This run uses the IHP SG13G2 PDK with a modified .lib file. The gates' delay, capacitance and power values were changed, so the results differ from those of the original IHP SG13G2. The other PDK files (.lef, .gds, wire RC) are unchanged.

==> src/rtl/csr_access_sequencer.sv <==
// rtl/csr_access_sequencer.sv - CSR instruction read-modify-write sequencer
module csr_access_sequencer #(
    parameter int C_XLEN = 32
) (
    input  logic              clk_i,
    input  logic              resetb_i,
    input  logic              clk_en_i,
    input  logic              req_valid_i,
    output logic              req_ready_o,
    input  logic [1:0]        req_op_i,
    input  logic [11:0]       req_addr_i,
    input  logic [C_XLEN-1:0] req_operand_i,
    input  logic              req_wr_suppress_i,
    input  logic              req_rd_suppress_i,
    output logic              csr_rd_o,
    output logic [11:0]       csr_rd_addr_o,
    input  logic [C_XLEN-1:0] csr_rd_data_i,
    input  logic              csr_illegal_rd_i,
    input  logic              csr_illegal_wr_i,
    output logic              csr_wr_o,
    output logic [11:0]       csr_wr_addr_o,
    output logic [C_XLEN-1:0] csr_wr_data_o,
    output logic              rsp_valid_o,
    input  logic              rsp_ready_i,
    output logic [C_XLEN-1:0] rsp_data_o,
    output logic              rsp_exc_o
);

    typedef enum logic [1:0] {
        IDLE = 2'd0,
        READ = 2'd1,
        EVAL = 2'd2,
        RESP = 2'd3
    } state_t;

    localparam logic [1:0] OP_ILL = 2'b00;
    localparam logic [1:0] OP_RW  = 2'b01;
    localparam logic [1:0] OP_RS  = 2'b10;
    localparam logic [1:0] OP_RC  = 2'b11;

    state_t             state;
    state_t             state_nxt;

    logic [1:0]         op_q;
    logic [11:0]        addr_q;
    logic [C_XLEN-1:0]  operand_q;
    logic               rd_sup_q;
    logic               wr_sup_q;
    logic [C_XLEN-1:0]  rsp_data_q;
    logic               rsp_exc_q;

    logic               accept;
    logic               eff_rd_sup;
    logic               eff_wr_sup;
    logic               exc;
    logic [C_XLEN-1:0]  old_value;
    logic [C_XLEN-1:0]  new_value;

    assign accept     = (state == IDLE) && req_valid_i;
    assign eff_rd_sup = (req_op_i == OP_RW) && req_rd_suppress_i;
    assign eff_wr_sup = ((req_op_i == OP_RS) || (req_op_i == OP_RC)) && req_wr_suppress_i;
    assign old_value  = csr_rd_data_i;

    // Exception decision and modified value, meaningful while the file's registered outputs are valid (EVAL)
    always_comb begin
        exc = (op_q == OP_ILL)
            || (!rd_sup_q && csr_illegal_rd_i)
            || (!wr_sup_q && csr_illegal_wr_i);
        case (op_q)
            OP_RS:   new_value = old_value | operand_q;
            OP_RC:   new_value = old_value & ~operand_q;
            default: new_value = operand_q;
        endcase
    end

    // State register; only advances on enabled edges, reset aborts any request in flight
    always_ff @(posedge clk_i or negedge resetb_i) begin
        if (!resetb_i) begin
            state <= IDLE;
        end else if (clk_en_i) begin
            state <= state_nxt;
        end
    end

    // Next-state and strobe decode; strobes are pure functions of state so they hold while clk_en_i is low
    always_comb begin
        state_nxt   = state;
        req_ready_o = 1'b0;
        csr_rd_o    = 1'b0;
        csr_wr_o    = 1'b0;
        rsp_valid_o = 1'b0;
        case (state)
            IDLE: begin
                req_ready_o = 1'b1;
                if (req_valid_i) begin
                    state_nxt = READ;
                end
            end
            READ: begin
                csr_rd_o  = !rd_sup_q;
                state_nxt = EVAL;
            end
            EVAL: begin
                csr_wr_o  = !exc && !wr_sup_q;
                state_nxt = RESP;
            end
            RESP: begin
                rsp_valid_o = 1'b1;
                if (rsp_ready_i) begin
                    state_nxt = IDLE;
                end
            end
            default: begin
                state_nxt = IDLE;
            end
        endcase
    end

    // Request capture at accept and response capture at the end of EVAL
    always_ff @(posedge clk_i or negedge resetb_i) begin
        if (!resetb_i) begin
            op_q       <= OP_ILL;
            addr_q     <= '0;
            operand_q  <= '0;
            rd_sup_q   <= 1'b0;
            wr_sup_q   <= 1'b0;
            rsp_data_q <= '0;
            rsp_exc_q  <= 1'b0;
        end else if (clk_en_i) begin
            if (accept) begin
                op_q      <= req_op_i;
                addr_q    <= req_addr_i;
                operand_q <= req_operand_i;
                rd_sup_q  <= eff_rd_sup;
                wr_sup_q  <= eff_wr_sup;
            end
            if (state == EVAL) begin
                rsp_data_q <= (exc || rd_sup_q) ? '0 : old_value;
                rsp_exc_q  <= exc;
            end
        end
    end

    assign csr_rd_addr_o = addr_q;
    assign csr_wr_addr_o = addr_q;
    assign csr_wr_data_o = (state == EVAL) ? new_value : '0;
    assign rsp_data_o    = rsp_data_q;
    assign rsp_exc_o     = rsp_exc_q;

endmodule

==> config.mk <==
export PLATFORM = ihp-sg13g2
export DESIGN_NAME = csr_access_sequencer
export DESIGN_NICKNAME = d
export VERILOG_FILES = /design/src/rtl/csr_access_sequencer.sv
export SDC_FILE = /design/constraint.sdc
export NUM_CORES = 1
export LEC_CHECK = 0
export BUFFER_PORTS_ARGS = -buffer_cell sg13g2_buf_2
export CORE_ASPECT_RATIO = 0.6
export CORE_MARGIN = 22
export CORE_UTILIZATION = 34
export DETAILED_ROUTE_END_ITERATION = 10
export HOLD_SLACK_MARGIN = 0.02
export LIB_FILES = /design/modified/sg13g2_stdcell_typ_1p20V_25C.lib
export PLACE_DENSITY = 0.57
export RECOVER_POWER = 100
export SETUP_SLACK_MARGIN = 0.15
export SYNTH_ARGS = -nofsm -noshare
export SYNTH_HDL_FRONTEND = slang
export SYNTH_SLANG_ARGS = --single-unit
==> constraint.sdc <==
create_clock -name clk_i -period 1.5 [get_ports clk_i]
set_input_delay 0.375 -clock clk_i [delete_from_list [all_inputs] [get_ports clk_i]]
set_output_delay 0.375 -clock clk_i [all_outputs]
set_load 0.01 [all_outputs]
==> ihp-sg13g2_excerpts/config.mk <==
# Some lines of ihp-sg13g2/config.mk
# The design's config.mk overrides what is set with ?=.
export DONT_USE_CELLS += \
sg13g2_lgcp_1 \
sg13g2_sighold \
sg13g2_slgcp_1 \
sg13g2_dfrbp_2
export IO_PLACER_V ?= Metal2
export IO_PLACER_H ?= Metal3
export MIN_ROUTING_LAYER    ?= Metal2
export MAX_ROUTING_LAYER    ?= Metal5
==> ihp-sg13g2_excerpts/tech.lef <==
# Some lines of ihp-sg13g2/lef/sg13g2_tech.lef
LAYER Metal2
  TYPE ROUTING ;
  DIRECTION VERTICAL ;
  PITCH 0.48 ;
  WIDTH 0.20 ;
END Metal2
LAYER Metal3
  TYPE ROUTING ;
  DIRECTION HORIZONTAL ;
  PITCH 0.42 ;
  WIDTH 0.20 ;
END Metal3
LAYER Metal4
  TYPE ROUTING ;
  DIRECTION VERTICAL ;
  PITCH 0.48 ;
  WIDTH 0.20 ;
END Metal4
LAYER Metal5
  TYPE ROUTING ;
  DIRECTION HORIZONTAL ;
  PITCH 0.42 ;
  WIDTH 0.20 ;
END Metal5
# Some lines of ihp-sg13g2/lef/sg13g2_stdcell.lef
SITE CoreSite
  CLASS CORE ;
  SIZE 0.48 BY 3.78 ;
END CoreSite
==> ihp-sg13g2_excerpts/setRC.tcl <==
# Some lines of ihp-sg13g2/setRC.tcl
# kohm/um and pF/um, for estimates until the routed wires are extracted.
set_layer_rc -layer Metal2 -resistance 2.53519E-03 -capacitance 1.69121E-04
set_layer_rc -layer Metal3 -resistance 1.54329E-03 -capacitance 1.82832E-04
set_layer_rc -layer Metal4 -resistance 6.31424E-04 -capacitance 1.66454E-04
set_layer_rc -layer Metal5 -resistance 6.84051E-04 -capacitance 8.57431E-05
set_wire_rc -signal -resistance 2.07259E-03 -capacitance 1.73072E-04
set_wire_rc -clock -resistance 2.48603E-03 -capacitance 1.44812E-04
==> ihp-sg13g2_excerpts/modified/cells.lib <==
/* modified .lib (not the original values) */
/* An excerpt, not the whole library; the values are the modified ones that the flow read. It holds,
   for a selection of cell families, the type with the most total area after synthesis of the first
   run. Some cells of the worst setup path after synthesis of the first run are included. Some of
   that path's arcs have their delay table, with only the index points near the path's slews and
   loads. The other tables are samples, cut to their first index points. Everything else is left
   out. */
/* /design/modified/sg13g2_stdcell_typ_1p20V_25C.lib (modified) */
library (sg13g2_stdcell_typ_1p20V_25C) {
  delay_model : table_lookup;
  capacitive_load_unit (1,pf);
  leakage_power_unit : "1pW";
  time_unit : "1ns";
  voltage_unit : "1V";
  input_threshold_pct_fall : 50;
  input_threshold_pct_rise : 50;
  nom_voltage : 1.2;
  output_threshold_pct_fall : 50;
  output_threshold_pct_rise : 50;
  slew_lower_threshold_pct_fall : 20;
  slew_lower_threshold_pct_rise : 20;
  slew_upper_threshold_pct_fall : 80;
  slew_upper_threshold_pct_rise : 80;
  power_lut_template (POWER_7x7ds1) {
    variable_1 : input_transition_time;
    variable_2 : total_output_net_capacitance;
  }
  lu_table_template (TIMING_DELAY_7x7ds1) {
    variable_1 : input_net_transition;
    variable_2 : total_output_net_capacitance;
  }
  power_lut_template (passive_POWER_7x1ds1) {
    variable_1 : input_transition_time;
  }
  cell (sg13g2_a22oi_1) {
    area : 10.8486;
    cell_leakage_power : 370.77;
    pin (Y) {
      direction : "output";
      function : "!((A1*A2)+(B1*B2))";
      timing () {
        related_pin : "A1";
        timing_sense : negative_unate;
        timing_type : combinational;
        cell_rise (TIMING_DELAY_7x7ds1) {
          index_1 ("0.0186, 0.0966, 0.174");
          index_2 ("0.001, 0.0234, 0.039");
          values ( \
            "0.0827352, 0.283892, 0.421884", \
            "0.125503, 0.33485, 0.473413", \
            "0.150935, 0.377266, 0.517068" \
          );
        }
      }
    }
    pin (A1) {
      direction : "input";
      capacitance : 0.00325879;
    }
    pin (A2) {
      direction : "input";
      capacitance : 0.00325047;
    }
    pin (B1) {
      direction : "input";
      capacitance : 0.00318976;
    }
    pin (B2) {
      direction : "input";
      capacitance : 0.00316616;
    }
  }
  cell (sg13g2_and2_1) {
    area : 9.072;
    cell_leakage_power : 253.202;
    pin (X) {
      direction : "output";
      function : "(A*B)";
      timing () {
        related_pin : "A";
        timing_sense : positive_unate;
        timing_type : combinational;
        cell_rise (TIMING_DELAY_7x7ds1) {
          index_1 ("0.0186, 0.0966");
          index_2 ("0.001, 0.0234");
          values ( \
            "0.0629826, 0.128328", \
            "0.0935628, 0.159833" \
          );
        }
      }
    }
    pin (A) {
      direction : "input";
      capacitance : 0.00261884;
    }
    pin (B) {
      direction : "input";
      capacitance : 0.0026122;
    }
  }
  cell (sg13g2_buf_2) {
    area : 9.072;
    cell_leakage_power : 279.579;
    pin (X) {
      direction : "output";
      function : "A";
    }
    pin (A) {
      direction : "input";
      capacitance : 0.0031955;
    }
  }
  cell (sg13g2_buf_4) {
    area : 14.5152;
    pin (X) {
      direction : "output";
      function : "A";
      timing () {
        related_pin : "A";
        timing_sense : positive_unate;
        timing_type : combinational;
        cell_rise (TIMING_DELAY_7x7ds1) {
          index_1 ("0.0186, 0.0966");
          index_2 ("0.001, 0.0936, 0.156");
          values ( \
            "0.0680282, 0.140613, 0.182874", \
            "0.10806, 0.18178, 0.223821" \
          );
        }
      }
    }
    pin (A) {
      direction : "input";
      capacitance : 0.00451662;
    }
  }
  cell (sg13g2_dfrbpq_1) {
    area : 48.9888;
    cell_leakage_power : 724.933;
    pin (Q) {
      direction : "output";
      function : "IQ";
      timing () {
        related_pin : "CLK";
        timing_sense : non_unate;
        timing_type : rising_edge;
        cell_rise (TIMING_DELAY_7x7ds1) {
          index_1 ("0.0186, 0.0966");
          index_2 ("0.0234, 0.039");
          values ( \
            "0.301316, 0.360226", \
            "0.353195, 0.412262" \
          );
        }
      }
    }
    pin (CLK) {
      direction : "input";
      capacitance : 0.00252041;
      internal_power () {
        rise_power (passive_POWER_7x1ds1) {
          index_1 ("0.0186, 0.0966");
          values ( \
            "0.0107154, 0.0103407" \
          );
        }
      }
    }
    pin (D) {
      direction : "input";
      capacitance : 0.00129185;
    }
    pin (RESET_B) {
      direction : "input";
      capacitance : 0.00462886;
    }
    ff (IQ,IQN) {
      clear : "RESET_B'";
      clocked_on : "CLK";
      next_state : "D";
    }
  }
  cell (sg13g2_inv_1) {
    area : 5.4432;
    cell_leakage_power : 156.878;
    pin (Y) {
      direction : "output";
      function : "!(A)";
      timing () {
        related_pin : "A";
        timing_sense : negative_unate;
        timing_type : combinational;
        cell_rise (TIMING_DELAY_7x7ds1) {
          index_1 ("0.0186, 0.0966");
          index_2 ("0.001, 0.0234, 0.039");
          values ( \
            "0.0326979, 0.134986, 0.203738", \
            "0.0633351, 0.202533, 0.274024" \
          );
        }
      }
    }
    pin (A) {
      direction : "input";
      capacitance : 0.00352696;
    }
  }
  cell (sg13g2_mux2_1) {
    area : 18.144;
    cell_leakage_power : 384.289;
    pin (X) {
      direction : "output";
      function : "(!S*A0)+(S*A1)";
      timing () {
        related_pin : "A0";
        timing_sense : positive_unate;
        timing_type : combinational;
        cell_rise (TIMING_DELAY_7x7ds1) {
          index_1 ("0.0186, 0.0966");
          index_2 ("0.001, 0.0234");
          values ( \
            "0.0878716, 0.166418", \
            "0.127371, 0.206288" \
          );
        }
      }
      internal_power () {
        related_pin : "S";
        rise_power (POWER_7x7ds1) {
          index_1 ("0.0186, 0.0966, 0.174");
          index_2 ("0.001, 0.0234, 0.039");
          values ( \
            "0.0108921, 0.0113488, 0.0113818", \
            "0.0107825, 0.0112161, 0.0112862", \
            "0.0107451, 0.0110937, 0.0111676" \
          );
        }
      }
    }
    pin (A0) {
      direction : "input";
      capacitance : 0.00269713;
    }
    pin (A1) {
      direction : "input";
      capacitance : 0.00279807;
    }
    pin (S) {
      direction : "input";
      capacitance : 0.0048988;
    }
  }
  cell (sg13g2_nand3_1) {
    area : 9.072;
    pin (Y) {
      direction : "output";
      function : "!(A*B*C)";
      timing () {
        related_pin : "B";
        timing_sense : negative_unate;
        timing_type : combinational;
        cell_fall (TIMING_DELAY_7x7ds1) {
          index_1 ("0.0186, 0.0966, 0.174");
          index_2 ("0.001, 0.0234");
          values ( \
            "0.0639778, 0.226372", \
            "0.0951611, 0.267678", \
            "0.115724, 0.305533" \
          );
        }
      }
    }
    pin (A) {
      direction : "input";
      capacitance : 0.00267819;
    }
    pin (B) {
      direction : "input";
      capacitance : 0.00279883;
    }
    pin (C) {
      direction : "input";
      capacitance : 0.00277063;
    }
  }
  cell (sg13g2_nand4_1) {
    area : 10.8864;
    cell_leakage_power : 184.059;
    pin (Y) {
      direction : "output";
      function : "!(A*B*C*D)";
      internal_power () {
        related_pin : "D";
        rise_power (POWER_7x7ds1) {
          index_1 ("0.0186, 0.0966");
          index_2 ("0.001, 0.0234, 0.039");
          values ( \
            "0.00445675, 0.00438516, 0.00438006", \
            "0.00407065, 0.0042263, 0.00412892" \
          );
        }
      }
    }
    pin (A) {
      direction : "input";
      capacitance : 0.00267006;
    }
    pin (B) {
      direction : "input";
      capacitance : 0.00279962;
    }
    pin (C) {
      direction : "input";
      capacitance : 0.00281704;
    }
    pin (D) {
      direction : "input";
      capacitance : 0.00278939;
    }
  }
  cell (sg13g2_nor2b_1) {
    area : 9.072;
    cell_leakage_power : 211.018;
    pin (Y) {
      direction : "output";
      function : "!(A+!B_N)";
    }
    pin (A) {
      direction : "input";
      capacitance : 0.00342047;
    }
    pin (B_N) {
      direction : "input";
      capacitance : 0.00265114;
    }
  }
  cell (sg13g2_nor3_1) {
    area : 9.072;
    pin (Y) {
      direction : "output";
      function : "!(A+B+C)";
      timing () {
        related_pin : "C";
        timing_sense : negative_unate;
        timing_type : combinational;
        cell_rise (TIMING_DELAY_7x7ds1) {
          index_1 ("0.0966, 0.174, 0.3294");
          index_2 ("0.001, 0.0234, 0.039");
          values ( \
            "0.0919172, 0.328118, 0.48584", \
            "0.110857, 0.362994, 0.520357", \
            "0.137344, 0.43178, 0.594215" \
          );
        }
      }
    }
    pin (A) {
      direction : "input";
      capacitance : 0.00352285;
    }
    pin (B) {
      direction : "input";
      capacitance : 0.00353604;
    }
    pin (C) {
      direction : "input";
      capacitance : 0.00339155;
    }
  }
  cell (sg13g2_o21ai_1) {
    area : 9.072;
    cell_leakage_power : 174.763;
    pin (Y) {
      direction : "output";
      function : "!((A1+A2)*B1)";
      timing () {
        related_pin : "A1";
        timing_sense : negative_unate;
        timing_type : combinational;
        cell_rise (TIMING_DELAY_7x7ds1) {
          index_1 ("0.0186, 0.0966");
          index_2 ("0.001, 0.0234");
          values ( \
            "0.0761993, 0.254935", \
            "0.108697, 0.291876" \
          );
        }
      }
    }
    pin (A1) {
      direction : "input";
      capacitance : 0.00333783;
    }
    pin (A2) {
      direction : "input";
      capacitance : 0.00330719;
    }
    pin (B1) {
      direction : "input";
      capacitance : 0.00317753;
    }
  }
  cell (sg13g2_or2_1) {
    area : 9.072;
    cell_leakage_power : 189.577;
    pin (X) {
      direction : "output";
      function : "(A+B)";
      timing () {
        related_pin : "A";
        timing_sense : positive_unate;
        timing_type : combinational;
        cell_rise (TIMING_DELAY_7x7ds1) {
          index_1 ("0.0966, 0.174, 0.3294");
          index_2 ("0.001, 0.0234, 0.039");
          values ( \
            "0.130007, 0.222439, 0.282884", \
            "0.163321, 0.256961, 0.31735", \
            "0.211541, 0.307817, 0.368062" \
          );
        }
      }
    }
    pin (A) {
      direction : "input";
      capacitance : 0.00313531;
    }
    pin (B) {
      direction : "input";
      capacitance : 0.00291734;
    }
  }
}
(results with the modified .lib)
The excerpt's cells in the synthesized netlist of the first run.
Instances and area: dfrbpq_1 (count 83, total area 4066.1 µm²); mux2_1 (count 41, total area 743.9 µm²); nand4_1 (count 32, total area 348.4 µm²); a22oi_1 (count 32, total area 347.2 µm²); o21ai_1 (count 34, total area 308.4 µm²); nor2b_1 (count 32, total area 290.3 µm²); buf_2 (count 18, total area 163.3 µm²); and2_1 (count 2, total area 18.1 µm²); nor3_1 (count 2, total area 18.1 µm²); buf_4 (count 1, total area 14.5 µm²); inv_1 (count 2, total area 10.9 µm²); nand3_1 (count 1, total area 9.1 µm²); or2_1 (count 1, total area 9.1 µm²); types not in the excerpt (14) (count 112, total area 1172.1 µm²); total (count 393, total area 7519.5 µm²).

Cell delays on the worst setup path before layout of the first run. OpenSTA, ideal clock, no wires.

Path type: register to output. Launch clock arrival: 0.0000 ns.

Arcs: dfrbpq_1 (pins CLK->Q, transitions rise->rise, input slew 0.0000 ns, load capacitance 0.0239 pF, arc delay 0.2910 ns, arrival at the output 0.2910 ns); or2_1 (pins A->X, transitions rise->rise, input slew 0.1432 ns, load capacitance 0.0047 pF, arc delay 0.1655 ns, arrival at the output 0.4564 ns); buf_4 (pins A->X, transitions rise->rise, input slew 0.0474 ns, load capacitance 0.0406 pF, arc delay 0.1140 ns, arrival at the output 0.5705 ns); nand3_1 (pins B->Y, transitions rise->fall, input slew 0.0552 ns, load capacitance 0.0060 pF, arc delay 0.1156 ns, arrival at the output 0.6861 ns); nor3_1 (pins C->Y, transitions fall->rise, input slew 0.1032 ns, load capacitance 0.0100 pF, arc delay 0.1890 ns, arrival at the output 0.8751 ns).

Arrival time: 0.8751 ns. Data required time: 1.1250 ns. Path slack: 0.2499 ns.

(results with the modified .lib)
==> results of run 1 <==
[final cells by class]
cell class                      instances  area [sq um]  area share, %
Clock buffer                           30           844           8.36
Inverter                                2          12.7          0.126
Multi-Input combinational cell        263          2890           28.6
Sequential cell                        83          4070           40.4
Timing Repair Buffer                  264          2270           22.5
[synthesized netlist by cell type, types with 2 or more instances]
| library cell | n | area [sq um] |
|---|---|---|
| nor3_1 | 2 | 18.1 |
| nor2b_1 | 32 | 290 |
| and2_1 | 2 | 18.1 |
| mux2_2 | 8 | 160 |
| nor2_1 | 33 | 240 |
| buf_8 | 6 | 142 |
| a22oi_1 | 32 | 347 |
| dfrbpq_1 | 83 | 4070 |
| o21ai_1 | 34 | 308 |
| nand2_1 | 34 | 247 |
| buf_2 | 18 | 163 |
| nor2_2 | 2 | 21.8 |
| buf_16 | 3 | 136 |
| mux2_1 | 41 | 744 |
| inv_1 | 2 | 10.9 |
| nand2b_1 | 3 | 27.2 |
| buf_1 | 17 | 123 |
| nand4_1 | 32 | 348 |
[kinds of logic after synthesis]
group | count (synthesis) | synth area share (%)
buf+inv | 47 | 7.84
compound gates | 68 | 9.01
simple gates | 146 | 17.1
flops | 83 | 54.1
mux | 49 | 12.0
[flip-flops by register name, summed over array words and instances (netlist names)]
| register | count |
|---|---|
| operand_q | 32 |
| rsp_data_o | 32 |
| csr_rd_addr_o | 12 |
| op_q | 2 |
| state | 2 |
| rd_sup_q | 1 |
| rsp_exc_o | 1 |
| wr_sup_q | 1 |
[per-stage QoR]
stage	hold slack (ns)	TNS [ns]	setup WS [ns]	utilization, %	instance area (sq um)
after floorplan	0.385	0	0.250	-	7520
after global placement	0.368	0	0.128	42.6	9250
after detailed placement	0.371	0	0.0953	42.6	9250
after CTS	0.257	-1.74	-0.0906	47.1	10200
after global routing	0.259	-4.27	-0.158	46.4	10100
final	0.279	-1.68	-0.0952	46.4	10100
[worst max-delay path, delay by kind of cell, from the launching register on]
kind	cells	cell delay [ns]
compound gates	1	0.12
buf+inv	3	0.34
flops	1	0.27
simple gates	2	0.20
[what timing repair did]
| item | in CTS | in global routing |
|---|---|---|
| gates resized for setup | 30 | 9 |
| setup buffers | 6 | 2 |
| pin swaps | 17 | 12 |
| setup endpoints to repair | 48 | 74 |
[power by group through the flow]
stage	registers [uW]	logic, uW	clock network (uW)
after global routing	4730	4130	3540
after detailed placement	4670	3820	0
after global placement	4650	3780	0
final	4640	3810	3410
after floorplan	4650	2130	0
after CTS	4670	4030	3450
[final timing paths]
kind | from | endpoint | slack (ns) | cells past startpoint
setup / recovery | op_q[1]$_DFFE_PN0P_ | csr_wr_data_o[11] | -0.1 | 6
hold / removal | csr_rd_data_i[16] | rsp_data_o[16]$_DFFE_PN0P_ | 0.28 | 3
setup reg to reg | state[0]$_DFFE_PN0P_ | csr_rd_addr_o[0]$_DFFE_PN0P_ | 0.09 | 6
hold reg to reg | rsp_data_o[20]$_DFFE_PN0P_ | rsp_data_o[20]$_DFFE_PN0P_ | 0.38 | 2
max in group asynchronous | resetb_i | csr_rd_addr_o[0]$_DFFE_PN0P_ | 0.52 | 3
min in group asynchronous | resetb_i | operand_q[27]$_DFFE_PN0P_ | 0.60 | 2
[layer usage]
layer | wire (um) | part of all wire [%] | global-route usage, %
Metal3 | 10000 | 49 | 12.8
Metal5 | 0 | 0 | 0
Metal4 | 115 | 0.56 | 0
Metal2 | 10200 | 50 | 16.2
==> results.txt, run 1 <==
TritonCTS Buffers -> 17
initial antenna violation count -> 0
CP Capture Type -> primary output
Overall Power -> 11900 uW
worst-path cell chain -> nand2_2, buf_2, buf_2, a22oi_1, nor2_1, buf_2
Starting Density -> 34.6%
commonest non-fill, non-tap cell in the layout -> buf_2
Fmax -> 627 MHz
final setup fails -> 31
Combinational Power Share -> 32.1%
Clk pwr share -> 28.8%
Final WS setup -> -0.0952 ns
Via density -> 5.67
die width -> 236 um
worst-margin pin slew -> 0.237 ns
Max-Cap Viols -> 0
port buffer count -> 179
Total Routed Length -> 20.4 mm
syn nets -> 480
Worst Path Max Fanout -> 5
max-fanout violation count -> 1
Fin. Hold Viols -> 0
Tcrit/Tclk final -> 106%
global-route wire length before repair -> 30.0 mm
switch share -> 24.7%
Flop pwr share -> 39.1%
IO Count -> 180
warnings from Yosys -> 1
Worst Path Arrival -> 1.22 ns
layout cell share with drive strength beyond 1 -> 28.7%
Core Area -> 21700 sq um
run status -> complete, but fails checks
Synth Flop Type -> dfrbpq_1
hold bufs inserted after CTS -> 0
TritonRoute pass-1 iters -> 4
Vias -> 3643
CTS clk-pin slew, worst paths -> 0.03 ns
commonest non-fill, non-tap cells in the layout -> buf_2 (135), buf_1 (129), dfrbpq_1 (80)
maximum vdd drop -> 20.2 mV
via count of the first global-routing pass -> 3996
Layout Cells excl Fill -> 642
n_diodes -> 0
die area -> 37600 sq um
row count -> 30
post-synthesis sequential area ratio -> 54.1%
placed insts -> 604
critical path class -> flip-flop to primary output
Leakage Power -> 1.97 uW
Period minus WS final -> 1.60 ns
total congestion overflow -> 0
Clock Latency Late Sink -> 0.31 ns
wire per inst -> 31.7 um
Max Buffers Root-to-Sink -> 2
RD Place Congestion -> 0.562
CP max stage delay -> 0.27 ns
CP Launch Type -> flip-flop
Filler cells -> 1347
power per cell area -> 1180 nW/um^2
unrepaired setup endpoints after global routing -> true
Synth Area per Inst -> 19.1 sq um
mapped cell area -> 7520 sq um
dpl hpwl -> 16.9 mm
CP max stage cell -> dfrbpq_2
Die Ht -> 159 um
Max-slew headroom -> 90.5%
P&R area growth vs syn -> 34.1%
Max H-tree Level -> 4
Yosys cell types -> 27
post-synthesis register bit count -> 83
Root Driver -> buf_8
NetSw -> 2930 uW
nets@finish -> 718
failing checks -> max-fanout violations, negative setup slack
clk sink count -> 83
clk_skew -> 0.00240 ns
Hold Crit Class -> input port to flip-flop
GRT Util Overall -> 7.17%
Data required, critical path -> 1.12 ns
max-slew violation count -> 0
Detailed Route Iter0 Violations -> 136
# DRC -> 0
antenna viol nets, final -> 0
Gate Count Post-Synth -> 393
CTS tree -> built
Pint -> 8930 uW
largest net degree at the start of global routing -> 17
most frequent CP cell -> buf_2
num tapcells -> 0
(Power assumes the default switching activity.)
==> run 2, diff against run 1 <==
Settings changed: CTS_BUF_LIST set to sg13g2_buf_4 sg13g2_buf_8.
(results with the modified .lib)
==> results.txt, run 2 (synthesis gave the netlist of run 1 again) <==
Core Area -> 21700 sq um (unchanged)
largest net degree at the start of global routing -> 17 (unchanged)
Die Ht -> 159 um (unchanged)
NetSw -> 2770 uW (-5.6%)
Max-Cap Viols -> 0 (unchanged)
Fin. Hold Viols -> 0 (unchanged)
power per cell area -> 1070 nW/um^2 (-9.2%)
global-route wire length before repair -> 30.0 mm (about the same)
RD Place Congestion -> 0.562 (unchanged)
family with the most delay on the worst path -> buffers and inverters
CP Capture Type -> primary output
CP max stage cell -> dfrbpq_2
CTS clk-pin slew, worst paths -> 0.03 ns (about the same)
clk_skew -> 0.00235 ns (-0.0000460 ns)
P&R area growth vs syn -> 29.0%
num tapcells -> 0 (unchanged)
Metal4 wire len -> 333 um (+190%)
max-slew violation count -> 0 (unchanged)
port buffer count -> 179 (unchanged)
Worst Setup SP -> op_q[1]$_DFFE_PN0P_
Util after Layout -> 44.7% (-1.8 points)
Combinational Power Share -> 36.4% (+4.3 points)
Pint -> 7580 uW (-15%)
Sequential Area -> 4070 sq um (unchanged)
clk sink count -> 83 (unchanged)
antenna viol nets, final -> 0 (unchanged)
Max-slew headroom -> 91.2% (+0.61 points)
Max Used Layer -> Metal4
# DRC -> 0 (unchanged)
final setup fails -> 5 (-84%)
hold bufs inserted after CTS -> 0 (unchanged)
maximum vdd drop -> 18.1 mV (-11%)
die area -> 37600 sq um (unchanged)
Flop pwr share -> 44.8% (+5.7 points)
max-fanout violation count -> 1 (unchanged)
Clock Latency Late Sink -> 0.23 ns (-0.08 ns)
unrepaired setup endpoints after global routing -> true
Hold Crit Class -> input port to flip-flop
final instance area -> 9700 sq um (-3.8%)
failing checks -> max-fanout violations, negative setup slack
die width -> 236 um (unchanged)
Via density -> 5.74 (+1.1%)
switch share -> 26.8% (+2.0 points)
setup tns final -> -0.0348 ns (+1.64 ns)
TritonRoute pass-1 iters -> 4 (unchanged)
Leakage Power -> 2.01 uW (+2.3%)
n_diodes -> 0 (unchanged)
critical path depth -> 6 (unchanged)
number of buffers and inverters on the critical path -> 3 (unchanged)
CP Launch Type -> flip-flop
TritonCTS Buffers -> 17 (unchanged)
Tcrit/Tclk final -> 101% (-5.2 points)
total congestion overflow -> 0 (unchanged)
initial antenna violation count -> 0 (unchanged)
Worst Path Max Fanout -> 8 (+3)
RR Endpoint -> csr_rd_addr_o[5]$_DFFE_PN0P_
Final WS setup -> -0.0165 ns (+0.0786 ns)
critical path class -> flip-flop to primary output
Detailed Route Iter0 Violations -> 152 (+12%)
Metal2 Wirelength -> 9.94 mm (-3.0%)
worst-path cell chain -> nand2_2, buf_4, buf_2, a22oi_1, nor2_1, buf_2
routed wl Metal3 -> 10.0 mm (+0.12%)
worst hold path stage count -> 3 (unchanged)
Max H-tree Level -> 4 (unchanged)
Worst Path Arrival -> 1.14 ns (-0.08 ns)
dpl hpwl -> 16.9 mm (unchanged)
Total Routed Length -> 20.3 mm (-0.36%)
Max Buffers Root-to-Sink -> 2 (unchanged)
worst r2r src -> state[0]$_DFFE_PN0P_
reg-to-reg slack, setup -> 0.08 ns (about the same)
CP Capture Point -> csr_wr_data_o[23]
commonest non-fill, non-tap cells in the layout -> buf_2 (134), buf_1 (118), dfrbpq_1 (80)
Data required, critical path -> 1.12 ns (about the same)
nets@finish -> 718 (unchanged)
GRT Util Overall -> 7.19% (+0.018 points)
row count -> 30 (unchanged)
Starting Density -> 34.6% (unchanged)
IO Count -> 180 (unchanged)
Multi-input gate area -> 2880 sq um (-0.25%)
Period minus WS final -> 1.52 ns (-0.0786 ns)
commonest non-fill, non-tap cell in the layout -> buf_2
worst-margin pin slew -> 0.222 ns (-0.0154 ns)
Vias -> 3684 (+1.1%)
run status -> complete, but fails checks
wire per inst -> 31.6 um (-0.36%)
path depth of the worst reg2reg path -> 6 (unchanged)
Root Driver -> buf_8
most frequent CP cell -> buf_2
Fmax -> 659 MHz (+5.2%)
layout cell share with drive strength beyond 1 -> 28.2% (-0.47 points)
CP max stage delay -> 0.28 ns (about the same)
via count of the first global-routing pass -> 4005 (+0.23%)
DP Area -> 9250 sq um (unchanged)
Clk pwr share -> 18.8% (-10 points)
CTS tree -> built
Filler cells -> 1384 (+2.7%)
-- run 2: cell count changes in the layout (fill, tap and decap cells not counted), sizes merged --
| cell | change |
|---|---|
| inv | +13 |
| buf | -13 |
-- run 2: worst min-delay path by stage --
stage	from	end	slack, ns
floorplan	rsp_data_o[0]$_DFFE_PN0P_	rsp_data_o[0]$_DFFE_PN0P_	0.39
global placement	rsp_data_o[7]$_DFFE_PN0P_	rsp_data_o[7]$_DFFE_PN0P_	0.37
detailed placement	rsp_data_o[15]$_DFFE_PN0P_	rsp_data_o[15]$_DFFE_PN0P_	0.37
CTS	req_addr_i[9]	csr_rd_addr_o[9]$_DFFE_PN0P_	0.33
global route	req_addr_i[9]	csr_rd_addr_o[9]$_DFFE_PN0P_	0.33
finish	csr_rd_data_i[16]	rsp_data_o[16]$_DFFE_PN0P_	0.35
-- run 2: cell type report --
cell class	count	area share (%)
Timing Repair Buffer	264	23.3
Sequential cell	83	42.0
Clock inverter	13	0.730
Clock buffer	17	4.13
Multi-Input combinational cell	263	29.7
Inverter	2	0.131
-- run 2: per-layer routing --
metal | global-route usage, % | up-vias
Metal5 | 0 | -
Metal3 | 12.8 | 59
Metal2 | 16.2 | 1686
Metal4 | 0 | 0
Metal1 | - | 1939
-- run 2: power by group through the flow --
| stage | registers [uW] | logic (uW) | clock network (uW) |
|---|---|---|---|
| 3_3_place_gp | 4650 | 3780 | 0 |
| 6_report | 4640 | 3770 | 1940 |
| 2_1_floorplan | 4650 | 2130 | 0 |
| 3_5_place_dp | 4670 | 3820 | 0 |
| 4_1_cts | 4660 | 4040 | 1970 |
| 5_1_grt | 4720 | 4110 | 2050 |
-- run 2: worst min-delay path: stages --
cell,delay (ns)
buf_2,0.06
nand4_1,0.05
o21ai_1,0.05
-- run 2: what timing repair did --
item,CTS,global route
resized for setup,30,6
pin swaps,18,11
setup buffers,7,1
setup endpoints to repair,51,51
-- run 2: through the flow --
stage	std cells	power (uW)	hold slack [ns]	setup WS (ns)
2_1_floorplan	393	6780	0.385	0.250
3_3_place_gp	604	8430	0.368	0.128
3_5_place_dp	604	8490	0.371	0.0953
4_1_cts	641	10700	0.334	-0.0207
5_1_grt	642	10900	0.330	-0.0868
6_report	642	10400	0.352	-0.0165
==> run 3, diff against run 2 <==
Settings changed: ABC_AREA set to 1.
(results with the modified .lib)
==> results.txt, run 3 <==
max-fanout violation count -> 1 (unchanged)
nets@finish -> 788 (+9.7%)
family with the most delay on the worst path -> buffers and inverters
number of buffers and inverters on the critical path -> 4 (+1)
Core Area -> 22000 sq um (+1.5%)
unrepaired setup endpoints after global routing -> true
Worst Path Max Fanout -> 8 (unchanged)
Via density -> 5.46 (-4.8%)
CP max stage delay -> 0.28 ns (about the same)
Vias -> 3889 (+5.6%)
Max-Cap Viols -> 0 (unchanged)
warnings from Yosys -> 1 (unchanged)
Yosys top cell by area -> dfrbpq_1
Root Driver -> buf_8
CP Capture Type -> primary output
maximum vdd drop -> 10.1 mV (-44%)
Yosys cell types -> 22 (-19%)
critical path depth -> 7 (+1)
commonest non-fill, non-tap cells in the layout -> buf_2 (131), buf_1 (89), dfrbpq_1 (80)
CP Launch Type -> flip-flop
dpl hpwl -> 17.4 mm (+3.0%)
Tcrit/Tclk final -> 105% (+3.5 points)
Leakage Power -> 1.90 uW (-5.4%)
largest family of logic cells by synthesized area -> simple AND/OR/NAND/NOR gates
power per cell area -> 1110 nW/um^2 (+3.7%)
wire per inst -> 30.6 um (-3.2%)
antenna viol nets, final -> 0 (unchanged)
worst-path cell chain -> inv_4, buf_8, buf_16, nor3_2, a21oi_2, nor2_1, buf_2
TritonRoute pass-1 iters -> 6 (+2)
CTS tree -> built
total congestion overflow -> 0 (unchanged)
Compound-Gate Fraction of Synth Area -> 4.57% (-4.4 points)
P&R area growth vs syn -> 42.3%
GRT Util Overall -> 7.45% (+0.26 points)
Hold Crit Class -> input port to flip-flop
Metal2 Wirelength -> 11.2 mm (+13%)
Max H-tree Level -> 4 (unchanged)
Synth Flop Type -> dfrbpq_1
Starting Density -> 35.1% (+0.46 points)
commonest non-fill, non-tap cell in the layout -> buf_2
Gate Count Post-Synth -> 470 (+20%)
initial antenna violation count -> 0 (unchanged)
Clock Latency Late Sink -> 0.23 ns (about the same)
Max Buffers Root-to-Sink -> 2 (unchanged)
Worst Setup SP -> op_q[1]$_DFFE_PN0P_
CP Capture Point -> csr_wr_data_o[15]
mapped cell area -> 7730 sq um (+2.8%)
layout cell share with drive strength beyond 1 -> 39.3% (+11 points)
CP max stage cell -> dfrbpq_2
RD Place Congestion -> 0.573 (+2.0%)
share of Yosys cell area claimed by the top area cell type -> 52.6% (-1.5 points)
CTS clk-pin slew, worst paths -> 0.03 ns (about the same)
# DRC -> 0 (unchanged)
post-synthesis xor/xnor area fraction -> 0% (unchanged)
post-synthesis register bit count -> 83 (unchanged)
Worst Path Arrival -> 1.19 ns (+0.05 ns)
largest net degree at the start of global routing -> 17 (unchanged)
die width -> 239 um (+1.2%)
routed wl Metal3 -> 10.5 mm (+4.4%)
run status -> complete, but fails checks
Synth Area per Inst -> 16.5 sq um (-14%)
reg-to-reg slack, setup -> 0.09 ns (about the same)
worst hold path stage count -> 3 (unchanged)
worst r2r src -> state[1]$_DFFE_PN0P_
Die Ht -> 161 um (+1.0%)
die area -> 38400 sq um (+2.2%)
port buffer count -> 179 (unchanged)
Synth area leaders -> dfrbpq_1 (53%), mux2_1 (10%), nand2_1 (6.8%)
Fin. Hold Viols -> 0 (unchanged)
via count of the first global-routing pass -> 4342 (+8.4%)
syn nets -> 557 (+16%)
Final WS setup -> -0.0683 ns (-0.0518 ns)
count leader, synth -> dfrbpq_1
global-route wire length before repair -> 31.9 mm (+6.4%)
Data required, critical path -> 1.12 ns (about the same)
Metal4 wire len -> 91 um (-73%)
Layout Cells excl Fill -> 712 (+11%)
n_diodes -> 0 (unchanged)
Total Routed Length -> 21.8 mm (+7.3%)
Detailed Route Iter0 Violations -> 96 (-37%)
RR Endpoint -> csr_rd_addr_o[6]$_DFFE_PN0P_
IO Count -> 180 (unchanged)
Fmax -> 638 MHz (-3.3%)
placed insts -> 671 (+11%)
Period minus WS final -> 1.57 ns (+0.0518 ns)
post-synthesis mux area share -> 10.3% (-1.7 points)
worst-margin pin slew -> 0.228 ns (+0.00604 ns)
path depth of the worst reg2reg path -> 6 (unchanged)
post-synthesis simple-gate area fraction -> 22.5% (+5.5 points)
setup tns final -> -1.10 ns (-1.06 ns)
final setup fails -> 32 (+27)
failing checks -> max-fanout violations, negative setup slack
max-slew violation count -> 0 (unchanged)
critical path class -> flip-flop to primary output
Max-slew headroom -> 90.9% (-0.24 points)
TritonCTS Buffers -> 17 (unchanged)
row count -> 30 (unchanged)
clk sink count -> 83 (unchanged)
num tapcells -> 0 (unchanged)
clk_skew -> 0.00223 ns (-0.000129 ns)
post-synthesis sequential area ratio -> 52.6% (-1.5 points)
most frequent cells after synthesis -> dfrbpq_1 (83), nand2_1 (73), nor2_1 (70)
## run 3: worst reg2reg max path: cells and delay by family (launching register included)
family	cells	stage delay, ns
buffers and inverters	3	0.54
DFF	1	0.29
muxes	1	0.23
and+or+nand+nor	2	0.19
## run 3: worst min path at each step
| stage | startpoint | end | slack (ns) |
|---|---|---|---|
| final | req_wr_suppress_i | wr_sup_q$_DFFE_PN0P_ | 0.35 |
| after global routing | req_addr_i[0] | csr_rd_addr_o[0]$_DFFE_PN0P_ | 0.33 |
| after CTS | req_wr_suppress_i | wr_sup_q$_DFFE_PN0P_ | 0.33 |
| after detailed placement | rsp_data_o[10]$_DFFE_PN0P_ | rsp_data_o[10]$_DFFE_PN0P_ | 0.38 |
| after global placement | rsp_data_o[3]$_DFFE_PN0P_ | rsp_data_o[3]$_DFFE_PN0P_ | 0.38 |
| after floorplan | op_q[0]$_DFFE_PN0P_ | op_q[0]$_DFFE_PN0P_ | 0.37 |
## run 3: cells by family (layout without fill, tap and decap cells)
kind of cell,count (synthesis),in the layout
DFF,83,83
buffers and inverters,85,327
muxes,44,44
and+or+nand+nor,219,219
AOI/OAI and AO/OA,39,39
## run 3: where the power goes
group / switching [uW] / total, uW / internal [uW]
clock: 636 / 1940 / 1310
sequential: 579 / 4920 / 4340
combinational: 2130 / 5320 / 3180
total: 3350 / 12200 / 8830
## run 3: timing repair
| action | 4_1_cts | 5_1_grt |
|---|---|---|
| setup buffers | 7 | 4 |
| hold buffers | 0 | 0 |
| pin swaps | 47 | 52 |
| endpoints found under the setup margin | 37 | 67 |
| resized for setup | 110 | 68 |
## run 3: layer usage
metal,vias to the layer above,track usage [%],part of all wire [%]
Metal1,2045,-,-
Metal2,1815,16.9,52
Metal3,29,13.3,48
Metal4,0,0,0.42
Metal5,-,0,0
## run 3: through the flow
step	power (uW)	instance area, sq um	hold WS [ns]	util [%]	worst slack (ns)
3_5_place_dp	8820	9410	0.384	42.7	0.0769
2_1_floorplan	6970	7730	0.371	-	0.226
6_report	12200	11000	0.347	49.9	-0.0683
3_3_place_gp	8770	9410	0.384	42.7	0.121
4_1_cts	11700	10600	0.328	48.0	-0.0248
5_1_grt	12800	11000	0.334	49.9	-0.140
## run 3: cell type report
type | instances | area, sq um
clock buffers | 17 | 401
clock inverters | 13 | 70.8
fillers | 1312 | 11000
inverters | 43 | 283
multi-input cells | 302 | 3350
flip-flops and latches | 83 | 4070
repair buffers | 254 | 2830
